--- src/rtl/mpx_irq_ctrl_pkg.sv ---
// Shared MPX interrupt-controller definitions: register offsets and default source count.
package mpx_irq_ctrl_pkg;

  localparam int         IRQ_W_DEF = 11;
  localparam logic [3:0] ADDR_STAT = 4'h0;
  localparam logic [3:0] ADDR_MASK = 4'h4;

endpackage

--- src/rtl/mpx_irq_edge.sv ---
// Rising-edge detector for a vector of level interrupt sources; history clears on reset
// so a level already high when reset releases is reported as a fresh edge.
module mpx_irq_edge #(
  parameter int W = 8
) (
  input  logic         clk_i,
  input  logic         rst_i,
  input  logic [W-1:0] src_i,
  output logic [W-1:0] rise_o
);

  logic [W-1:0] src_d, src_q;

  always_comb begin
    src_d  = src_i;
    rise_o = src_i & ~src_q;
  end

  always_ff @(posedge clk_i) begin
    if (rst_i) src_q <= '0;
    else       src_q <= src_d;
  end

endmodule

--- src/rtl/mpx_irq_ctrl.sv ---
// MPX interrupt controller: edge-latched I_STAT with acknowledge-only writes, I_MASK,
// and one registered CPU interrupt line built from the pending masked sources.
module mpx_irq_ctrl
  import mpx_irq_ctrl_pkg::*;
#(
  parameter int IRQ_W       = IRQ_W_DEF,
  parameter int CPU_INT_BIT = 0
) (
  input  logic             clk_i,
  input  logic             rst_i,
  input  logic [IRQ_W-1:0] irq_src_i,
  input  logic             req_valid_i,
  input  logic             req_write_i,
  input  logic [3:0]       req_addr_i,
  input  logic [31:0]      req_wdata_i,
  input  logic [3:0]       req_wstrb_i,
  output logic             resp_valid_o,
  output logic [31:0]      resp_rdata_o,
  output logic [5:0]       intr_o
);

  logic [IRQ_W-1:0] rise;
  logic [IRQ_W-1:0] bm;
  logic [IRQ_W-1:0] stat_d, stat_q;
  logic [IRQ_W-1:0] mask_d, mask_q;
  logic [31:0]      rdata_d, rdata_q;
  logic             resp_d, resp_q;
  logic             intr_d, intr_q;
  logic             unused_req;

  assign unused_req = ^{req_wdata_i, req_wstrb_i};

  mpx_irq_edge #(.W(IRQ_W)) u_edge (
    .clk_i  (clk_i),
    .rst_i  (rst_i),
    .src_i  (irq_src_i),
    .rise_o (rise)
  );

  always_comb begin
    bm = '0;
    for (int i = 0; i < IRQ_W; i++) bm[i] = req_wstrb_i[i/8];

    stat_d  = stat_q;
    mask_d  = mask_q;
    rdata_d = '0;
    resp_d  = req_valid_i;

    if (req_valid_i && req_write_i) begin
      // Writing 1 to I_STAT is a no-op; only strobed zeros acknowledge.
      if (req_addr_i == ADDR_STAT)
        stat_d = stat_q & ~(bm & ~req_wdata_i[IRQ_W-1:0]);
      else if (req_addr_i == ADDR_MASK)
        mask_d = (mask_q & ~bm) | (req_wdata_i[IRQ_W-1:0] & bm);
    end

    // Reads see the registers as they stood before this cycle's updates.
    if (req_valid_i && !req_write_i) begin
      if (req_addr_i == ADDR_STAT)      rdata_d = 32'(stat_q);
      else if (req_addr_i == ADDR_MASK) rdata_d = 32'(mask_q);
    end

    // A new edge overrides a same-cycle acknowledge.
    stat_d = stat_d | rise;
    intr_d = |(stat_q & mask_q);
  end

  always_ff @(posedge clk_i) begin
    if (rst_i) begin
      stat_q  <= '0;
      mask_q  <= '0;
      rdata_q <= '0;
      resp_q  <= 1'b0;
      intr_q  <= 1'b0;
    end else begin
      stat_q  <= stat_d;
      mask_q  <= mask_d;
      rdata_q <= rdata_d;
      resp_q  <= resp_d;
      intr_q  <= intr_d;
    end
  end

  always_comb begin
    intr_o              = '0;
    intr_o[CPU_INT_BIT] = intr_q;
  end

  assign resp_valid_o = resp_q;
  assign resp_rdata_o = rdata_q;

endmodule

--- config.mk ---
export PLATFORM = ihp-sg13g2
export DESIGN_NAME = mpx_irq_ctrl
export DESIGN_NICKNAME = d
export VERILOG_FILES = /design/src/rtl/mpx_irq_ctrl_pkg.sv /design/src/rtl/mpx_irq_edge.sv /design/src/rtl/mpx_irq_ctrl.sv
export SDC_FILE = /design/constraint.sdc
export NUM_CORES = 1
export LEC_CHECK = 0
export BUFFER_PORTS_ARGS = -buffer_cell sg13g2_buf_2
export CAP_MARGIN = 10
export CORE_UTILIZATION = 45
export DETAILED_ROUTE_END_ITERATION = 8
export MAX_ROUTING_LAYER = Metal4
export PLACE_DENSITY = 0.75
export SYNTH_ARGS = -nofsm -noshare
export SYNTH_HDL_FRONTEND = slang
export SYNTH_SLANG_ARGS = --single-unit
--- constraint.sdc ---
create_clock -name clk_i -period 2.05 [get_ports clk_i]
set_clock_uncertainty 0.15 [all_clocks]
set_input_delay 0.1025 -clock clk_i [delete_from_list [all_inputs] [get_ports clk_i]]
set_output_delay 0.1025 -clock clk_i [all_outputs]
set_load 0.05 [all_outputs]
==> impl_metrics.py, run 1 <==
metrics = {
    "status": {
        "status": "complete, no violations",
    },
    "logic_synthesis": {
        "synth_area_per_cell_sq_um": 17.44,
        "ys_seq_elements": 46,
        "synth_area_sq_um": 3941,
        "synth_warnings": 1,
        "synthDistinctLibCells": 22,
        "syn-instance-count": 226,
        "ys_seq_area_frac": 0.5718,
    },
    "clock_network": {
        "tritoncts": "built",
        "numCtsBuffers": 9,
        "htree_num_levels": 3,
        "clkSlewWorstSetupHoldPaths_ps": 40,
        "cts_root_buffer": "buf_4",
        "clk_latency_ps": 230,
        "cts.repair.resized": 0,
        "cts_sinks": 46,
        "cts_buffer_depth": 2,
    },
    "flow_run": {
        "max_cap_violations": 0,
    },
    "detailed_routing": {
        "via_per_inst": 4.872,
        "num_vias": 1715,
        "post_drt_wl_per_cell_microns": 21.05,
        "drc_errors": 0,
        "drt_iter0_drc": 112,
        "wl_microns": 7411,
        "dr.pass1.iters": 5,
        "ant_nets": 0,
    },
    "sta": {
        "period_needed_ps": 1311,
        "period_share": 0.6397,
        "rsz0062_at_grt": "no",
        "drv_fanout": 0,
        "hold-worst-slack_ps": 25.53,
        "slew_viol_final": 0,
        "postLayoutSetupSlackWorst_ps": 738.7,
        "setup_viol": 0,
        "tightest_slew_ps": 473.3,
        "fmax_mhz": 762.6,
        "relSlewSlack": 0.8113,
        "setup_tns_ps": 0,
        "hold_violations": 0,
    },
    "critical_path": {
        "path_class": "in2reg",
        "path_delay_family": "buffers and inverters",
        "slowest_stage": "dlygate4sd3_1",
        "critPathMaxFanout": 4,
        "arrival_ps": 1270,
        "worst_setup_path_end_kind": "flop",
        "cp_common_cell": "dlygate4sd3_1",
        "rr_worst_depth": 3,
        "setup.worst_path.start": "req_valid_i",
        "max_stage_delay_ps": 370,
        "cp-start-kind": "input pin",
        "rr_startpoint": "stat_q[10]",
        "crit_required_ps": 2010,
        "crit_buf_inv": 3,
        "crit-reg2reg-capture": "stat_q[10]",
        "cp_cell_sequence": "dlygate4sd3_1 -> buf_2 -> nand3_1 -> nor3_1 -> o21ai_1 -> dlygate4sd3_1",
        "regToRegSetupSlack_ps": 1040,
        "cp_num_cells": 6,
        "cp-endpoint": "stat_q[10]",
    },
    "pwr": {
        "clkPwrFrac": 0.198,
        "swShare": 0.1708,
        "intPower_mw": 1.482,
        "switchingPower_mw": 0.3054,
        "seqPwrFrac": 0.704,
        "p_leak_nw": 226.9,
        "comb_power_share": 0.098,
        "power.density_nw_per_um2": 341.7,
        "total_power_mw": 1.788,
        "ir_worst_vdd_mv": 1.880,
    },
    "global_route": {
        "grt_pass1_wl_microns": 10990,
        "grt_use_metal3": 0.08655,
        "grt.total_usage": 0.08517,
        "grt_use_metal2": 0.1685,
        "top_usage_layer": "Metal2",
        "grt_max_degree": 9,
        "grt_pass1_vias": 1778,
        "antenna_found_initial": 0,
        "use_metal4": 0,
        "grt_overflow": 0,
    },
    "layout": {
        "area_delta_synth_final_pct": 32.78,
        "nets": 407,
        "fin_area_sq_um": 5233,
        "drive_gt1_frac": 0.1534,
        "num_antenna_cells": 0,
    },
    "floorplan": {
        "coreArea_sq_um": 8448,
        "pin_count": 94,
        "tapCellCount": 0,
        "die_h_microns": 128.6,
        "dieArea_sq_um": 16530,
        "die_x_microns": 128.6,
        "placementRows": 24,
        "initial_utilization": 0.4665,
    },
    "placement": {
        "place_area_sq_um": 4650,
        "place_congestion": 0.6480,
        "io_buffers": 44,
        "place_worst_setup_slack_ps": 721.8,
        "dpl.hpwl_microns": 5612,
    },
    "worst_hold_path": {
        "hp-class": "in2reg",
    },
}
==> worst min-delay path by stage <==
stage	from	end	slack [ps]	cells past startpoint
global placement	irq_src_i[9]	u_edge.src_q[9]	120	2
floorplan	req_valid_i	resp_valid_o	50	1
CTS	rst_i	stat_q[0]	0.8	3
detailed placement	irq_src_i[5]	u_edge.src_q[5]	120	2
global route	req_addr_i[3]	resp_rdata_o[10]	10	4
finish	req_addr_i[3]	resp_rdata_o[10]	30	4
==> cell usage after synthesis <==
master	count	area share
a22oi_1	4	0.011
nand2b_1	23	0.053
or4_1	1	0.0037
and2_1	2	0.0046
nor3_1	11	0.025
nand2_1	11	0.020
tielo	1	0.0018
nor4_1	1	0.0028
a21oi_1	12	0.028
buf_2	1	0.0023
nor2b_1	34	0.078
o21ai_1	11	0.025
nand3_1	13	0.030
mux2_1	11	0.051
nor3_2	1	0.0041
and4_1	2	0.0074
buf_1	37	0.068
tiehi	1	0.0018
dfrbpq_1	46	0.57
nand4_1	1	0.0028
buf_4	1	0.0037
a221oi_1	1	0.0037
==> registers in the layout (all words and copies together) (netlist names) <==
name	flops
intr_q	1
mask_q	11
resp_rdata_o	11
resp_valid_o	1
stat_q	11
u_edge.src_q	11
==> worst reg2reg max path, delay by kind of cell, from the launching register on <==
kind,cells,stage delay (ps)
buffers and inverters,1,370
flip-flops,1,210
AO/OA/AOI/OAI,1,90
AND/OR/NAND/NOR,1,80
==> logic make-up after synthesis <==
group	Yosys count	synth area share
AO/OA/AOI/OAI	28	0.06764
flip-flops	46	0.5718
other	2	0.003683
AND/OR/NAND/NOR	100	0.2321
multiplexers	11	0.05065
buffers and inverters	39	0.07413
==> stage by stage <==
| stage | std cells | utilization |
|---|---|---|
| after floorplan | 296 | - |
| after global placement | 314 | 0.5505 |
| after detailed placement | 314 | 0.5505 |
| after CTS | 351 | 0.6175 |
| after global routing | 352 | 0.6194 |
| final | 352 | 0.6194 |
==> per-layer routing <==
| layer | vias to the layer above | wire, microns |
|---|---|---|
| Metal5 | - | 0 |
| Metal1 | 949 | - |
| Metal2 | 724 | 4273 |
| Metal3 | 42 | 2908 |
| Metal4 | 0 | 228 |
==> layout make-up <==
cell class / count / area, sq um
multi-input combinational: 139 / 1381
timing repair buffer: 84 / 934.4
clock inverter: 2 / 10.89
clock buffer: 9 / 130.6
fill: 451 / 3215
tie: 72 / 522.5
sequential: 46 / 2253
==> power groups by stage <==
stage               Sequential [mW]  Combinational [mW]  Clock (mW)
global route                   1.26               0.190       0.392
finish                         1.26               0.176       0.353
floorplan                      1.27               0.111           0
global placement               1.27               0.136           0
CTS                            1.26               0.170       0.363
detailed placement             1.27               0.138           0
==> cells in the final DEF, fill, tap and decap left out, drive strengths merged <==
master        n
nand3        13
nor3         12
tielo        26
nor4          1
a21oi        12
tiehi        46
o21ai        11
nor2b        34
buf          66
dfrbpq       46
a22oi         4
mux2         11
nand4         1
a221oi        1
inv           2
nand2        11
and2          2
dlygate4sd3  27
or4           1
and4          2
nand2b       23
==> repair_timing <==
action / in CTS / in global routing
hold endpoints to repair: 38 / 1
setup buffers: 0 / 0
hold buffers: 26 / 1
Note: power is estimated with default switching activity, not from simulation.
==> run 2, diff against run 1 <==
--- a/config.mk
+++ b/config.mk
@@ -10,7 +10,7 @@
 export CORE_UTILIZATION = 45
 export DETAILED_ROUTE_END_ITERATION = 8
 export MAX_ROUTING_LAYER = Metal4
-export PLACE_DENSITY = 0.75
+export PLACE_DENSITY = 0.78
 export SYNTH_ARGS = -nofsm -noshare
 export SYNTH_HDL_FRONTEND = slang
 export SYNTH_SLANG_ARGS = --single-unit
==> constraint.sdc (replaced) <==
create_clock -name clk_i -period 1.2 [get_ports clk_i]
set_clock_uncertainty 0.15 [all_clocks]
set_input_delay 0.06 -clock clk_i [delete_from_list [all_inputs] [get_ports clk_i]]
set_output_delay 0.06 -clock clk_i [all_outputs]
set_load 0.05 [all_outputs]
==> run 2 against run 1 <==
  * Count of clock-buffer cells in the layout unchanged
  * Sequential share of layout area decreased by 0.73 points
  * Non-clock buffer count increased by 9
  * Cell count increased by 2.6%
  * First-iteration DRC count decreased by 24%
  * Global-route usage increased by 0.83 points
  * Utilization increased by 1.1 points
  * Critical path depth unchanged
  * Power increased by 71%
  * Hold slack improved by 6.2 ps
  * The run now ends with negative setup slack unresolved
  * Cell area increased by 1.7%
  * Setup slack got worse by 830 ps
==> impl_metrics.py, run 2 (same netlist as run 1, synthesis figures left out) <==
metrics = {
    "placement": {
        "place_congestion": 0.6414,
        "dpl.hpwl_microns": 5691,
        "dpl.cell_count": 322,
        "io_buffers": 44,
    },
    "status": {
        "violations": "negative setup slack",
        "status": "complete, but fails checks",
    },
    "global_route": {
        "grt_pass1_vias": 1964,
        "antenna_found_initial": 0,
        "grt_overflow": 0,
        "grt_pass1_wl_microns": 12130,
        "grt_max_degree": 9,
        "grt.total_usage": 0.09346,
    },
    "critical_path": {
        "regToRegSetupSlack_ps": 360,
        "arrival_ps": 1260,
        "worst_setup_path_end_kind": "flop",
        "path_class": "in2reg",
        "cp-start-kind": "input pin",
        "critPathMaxFanout": 3,
        "crit_required_ps": 1160,
    },
    "pwr": {
        "comb_power_share": 0.101,
        "p_leak_nw": 225.8,
        "swShare": 0.1717,
        "ir_worst_vdd_mv": 4.692,
        "seqPwrFrac": 0.703,
        "switchingPower_mw": 0.5254,
        "power.density_nw_per_um2": 574.8,
        "intPower_mw": 2.534,
        "clkPwrFrac": 0.196,
    },
    "sta": {
        "relSlewSlack": 0.9017,
        "rsz0062_at_grt": "yes",
        "postLayoutSetupSlackWorst_ps": -96.07,
        "tightest_slew_ps": 246.5,
        "fmax_mhz": 771.6,
        "period_share": 1.080,
        "hold_violations": 0,
        "slew_viol_final": 0,
        "drv_fanout": 0,
        "setup_viol": 2,
        "period_needed_ps": 1296,
    },
    "layout": {
        "final_cell_mix": "buf_2, dfrbpq_1, tiehi, nor2b_1, dlygate4sd3_1",
        "fin_util": 0.6302,
        "final_common_cell": "buf_2",
        "fin_cells": 361,
        "nets": 416,
        "num_antenna_cells": 0,
        "drive_gt1_frac": 0.1662,
        "area_delta_synth_final_pct": 35.08,
    },
    "detailed_routing": {
        "via_per_inst": 5.061,
        "wl_microns": 7767,
        "drt_iter0_drc": 85,
        "post_drt_wl_per_cell_microns": 21.52,
        "dr.pass1.iters": 4,
        "ant_nets": 0,
        "drc_errors": 0,
        "num_vias": 1827,
    },
    "clock_network": {
        "clkSlewWorstSetupHoldPaths_ps": 50,
        "cts_setup_buffers": 0,
        "cts_root_buffer": "buf_4",
        "htree_num_levels": 3,
        "cts_sinks": 46,
        "tritoncts": "built",
        "clk_latency_ps": 230,
        "cts_buffer_depth": 2,
        "numCtsBuffers": 9,
    },
    "floorplan": {
        "initial_utilization": 0.4665,
        "placementRows": 24,
        "coreArea_sq_um": 8448,
        "pin_count": 94,
        "die_h_microns": 128.6,
        "die_x_microns": 128.6,
        "dieArea_sq_um": 16530,
        "tapCellCount": 0,
    },
    "worst_hold_path": {
        "hp-class": "in2reg",
    },
    "flow_run": {
        "max_cap_violations": 0,
    },
}
run 2: cell types whose count changed in the layout (fill, tap and decap cells not counted), sizes merged:
cell         before  now
dlygate4sd3      27   28
buf              66   74
run 2: worst paths after layout:
check | cells past startpoint | to | startpoint
worst max register to register | 3 | intr_q | stat_q[6]
worst min register to register | 2 | stat_q[4] | u_edge.src_q[4]
worst min-delay path | 3 | mask_q[9] | req_addr_i[2]
worst max-delay path | 6 | stat_q[8] | req_wstrb_i[1]
run 2: per-stage QoR:
step	worst slack (ps)	hold slack (ps)	power [mW]	cell area (sq um)	setup TNS [ps]
CTS	26.91	12.09	3.061	5329	0
global route	-119.6	20.02	3.155	5323	-235.3
floorplan	310.0	9.824	2.360	4449	0
detailed placement	109.7	61.98	2.418	4714	0
finish	-96.07	31.68	3.060	5323	-182.3
global placement	116.2	62.54	2.411	4707	0
run 2: area by class of cell:
type / instances / area [sq um]
clock inverter: 2 / 10.89
sequential: 46 / 2253
tie: 72 / 522.5
fill: 434 / 3124
timing repair buffer: 93 / 1018
clock buffer: 9 / 130.6
multi-input combinational: 139 / 1388
run 2: power by group through the flow:
stage | Sequential [mW] | Clock (mW) | Combinational, mW
finish | 2.15 | 0.601 | 0.308
global route | 2.15 | 0.670 | 0.333
CTS | 2.15 | 0.616 | 0.295
detailed placement | 2.18 | 0 | 0.242
global placement | 2.17 | 0 | 0.237
floorplan | 2.17 | 0 | 0.189
run 2: worst max-delay path, stage by stage:
cell	delay (ps)
dlygate4sd3_1	340
buf_2	80
nand3_1	170
nor3_2	130
dlygate4sd3_1	410
o21ai_1	60
run 2: timing repair:
action	4_1_cts	5_1_grt
endpoints found under the hold margin	37	0
endpoints found under the setup margin	0	7
resized for setup	0	3
hold buffers	29	0
run 2: metal layers:
layer / wire length, microns / share of wire / GRT usage / up-vias
Metal1: - / - / - / 964
Metal2: 4416 / 0.57 / 0.1824 / 808
Metal3: 3057 / 0.39 / 0.09693 / 55
Metal4: 293 / 0.038 / 0 / 0
Metal5: 0 / 0 / - / -
==> run 3, diff against run 2 <==
--- a/config.mk
+++ b/config.mk
@@ -11,6 +11,7 @@
 export DETAILED_ROUTE_END_ITERATION = 8
 export MAX_ROUTING_LAYER = Metal4
 export PLACE_DENSITY = 0.78
+export REMOVE_ABC_BUFFERS = 1
 export SYNTH_ARGS = -nofsm -noshare
 export SYNTH_HDL_FRONTEND = slang
 export SYNTH_SLANG_ARGS = --single-unit
==> run 3 against run 2 <==
  * The flow now finishes without violations
  * Register-to-register slack about the same
  * Wire length decreased by 7.4%
  * Non-clock buffer count decreased by 3
  * Count of clock-buffer cells in the layout unchanged
  * Hold slack improved by 12 ps
  * Power about the same
==> impl_metrics.py, run 3 (same netlist as run 1, synthesis figures left out) <==
metrics = {
    "worst_hold_path": {
        "hp-class": "in2reg",
        "worstHoldPathCells": 5,
        "min_to": "resp_rdata_o[1]",
        "min_from": "req_addr_i[3]",
    },
    "pwr": {
        "p_leak_nw": 223.7,
        "power.density_nw_per_um2": 575.4,
        "ir_worst_vdd_mv": 5.435,
    },
    "global_route": {
        "grt_pass1_vias": 1853,
        "grt_use_metal3": 0.09826,
        "grt_pass1_wl_microns": 11180,
        "use_metal4": 0,
        "grt_use_metal2": 0.1561,
        "grt_overflow": 0,
        "grt_max_degree": 9,
        "antenna_found_initial": 0,
        "top_usage_layer": "Metal2",
        "grt.total_usage": 0.08605,
    },
    "critical_path": {
        "worst_setup_path_end_kind": "flop",
        "critPathMaxFanout": 8,
        "crit-reg2reg-capture": "intr_q",
        "cp_cell_sequence": "dlygate4sd3_1 -> buf_2 -> buf_1 -> nor2b_1 -> dlygate4sd3_1",
        "setup.worst_path.start": "rst_i",
        "path_delay_family": "buffers and inverters",
        "slowest_stage": "dlygate4sd3_1",
        "rr_worst_depth": 3,
        "cp_common_cell": "dlygate4sd3_1",
        "path_class": "in2reg",
        "arrival_ps": 1110,
        "rr_startpoint": "stat_q[6]",
        "crit_buf_inv": 4,
        "regToRegSetupSlack_ps": 370,
        "max_stage_delay_ps": 390,
        "crit_required_ps": 1160,
        "cp-start-kind": "input pin",
        "cp_num_cells": 5,
    },
    "sta": {
        "slew_viol_final": 0,
        "hold-worst-slack_ps": 44.06,
        "period_share": 0.9537,
        "postLayoutSetupSlackWorst_ps": 55.52,
        "hold_violations": 0,
        "drv_fanout": 0,
        "period_needed_ps": 1144,
        "setup_viol": 0,
        "setup_tns_ps": 0,
        "rsz0062_at_grt": "no",
        "fmax_mhz": 873.8,
        "tightest_slew_ps": 267.3,
        "relSlewSlack": 0.8934,
    },
    "clock_network": {
        "cts_setup_buffers": 0,
        "clk_latency_ps": 230,
        "cts_buffer_depth": 2,
        "clkSlewWorstSetupHoldPaths_ps": 50,
        "tritoncts": "built",
        "cts_root_buffer": "buf_4",
        "numCtsBuffers": 9,
        "htree_num_levels": 3,
        "cts_sinks": 46,
    },
    "detailed_routing": {
        "drc_errors": 0,
        "dr.pass1.iters": 4,
        "wl_microns": 7193,
        "ant_nets": 0,
        "num_vias": 1730,
        "post_drt_wl_per_cell_microns": 20.09,
        "drt_iter0_drc": 96,
        "via_per_inst": 4.832,
    },
    "floorplan": {
        "die_h_microns": 128.6,
        "initial_utilization": 0.4665,
        "tapCellCount": 0,
        "coreArea_sq_um": 8448,
        "die_x_microns": 128.6,
        "dieArea_sq_um": 16530,
        "pin_count": 94,
        "placementRows": 24,
    },
    "layout": {
        "drive_gt1_frac": 0.1620,
        "nets": 413,
        "fin_util": 0.6293,
        "fin_cells": 358,
        "area_delta_synth_final_pct": 34.90,
        "num_antenna_cells": 0,
        "final_cell_mix": "buf_2, dfrbpq_1, tiehi, nor2b_1, dlygate4sd3_1",
    },
    "placement": {
        "io_buffers": 44,
        "dpl.hpwl_microns": 5346,
        "dpl.cell_count": 317,
        "place_congestion": 0.6388,
        "place_worst_setup_slack_ps": 81.28,
    },
    "status": {
        "status": "complete, no violations",
    },
    "flow_run": {
        "max_cap_violations": 0,
    },
}
run 3: timing repair:
action                                  in CTS  in global routing
resized for setup                            0                  1
endpoints found under the hold margin       42                  0
endpoints found under the setup margin       0                  8
hold buffers                                30                  0
run 3: worst max-delay path by stage:
stage	to	slack, ps
global placement	mask_q[7]	100
floorplan	mask_q[0]	90
global route	u_edge.src_q[1]	30
CTS	mask_q[5]	30
finish	u_edge.src_q[1]	60
detailed placement	mask_q[5]	80
run 3: power breakdown:
part           total, mW  switching [mW]  internal (mW)
Combinational      0.307           0.176          0.130
Clock              0.602           0.321          0.280
Sequential          2.15          0.0232           2.13
run 3: per-stage QoR:
stage | cell area (sq um) | power, mW
after floorplan | 4157 | 2.328
after global placement | 4683 | 2.410
after detailed placement | 4683 | 2.413
after CTS | 5314 | 3.077
after global routing | 5316 | 3.163
final | 5316 | 3.059
run 3: layout make-up:
| type | count | area [sq um] |
|---|---|---|
| clock buffer | 9 | 130.6 |
| sequential | 46 | 2253 |
| fill | 434 | 3132 |
| multi-input combinational | 139 | 1383 |
| timing repair buffer | 90 | 1016 |
| tie | 72 | 522.5 |
| clock inverter | 2 | 10.89 |
run 3: worst register-to-register path, stage by stage (launching register included):
cell	delay, ps
dfrbpq_1	210
a22oi_1	100
and4_1	170
a21oi_1	70
run 3: per-layer routing:
layer   share of wire  vias up  routed length, microns
Metal1              -      957                       -
Metal2           0.52      733                    3713
Metal3           0.45       40                    3230
Metal4          0.035        0                     249
Metal5              0        -                       0
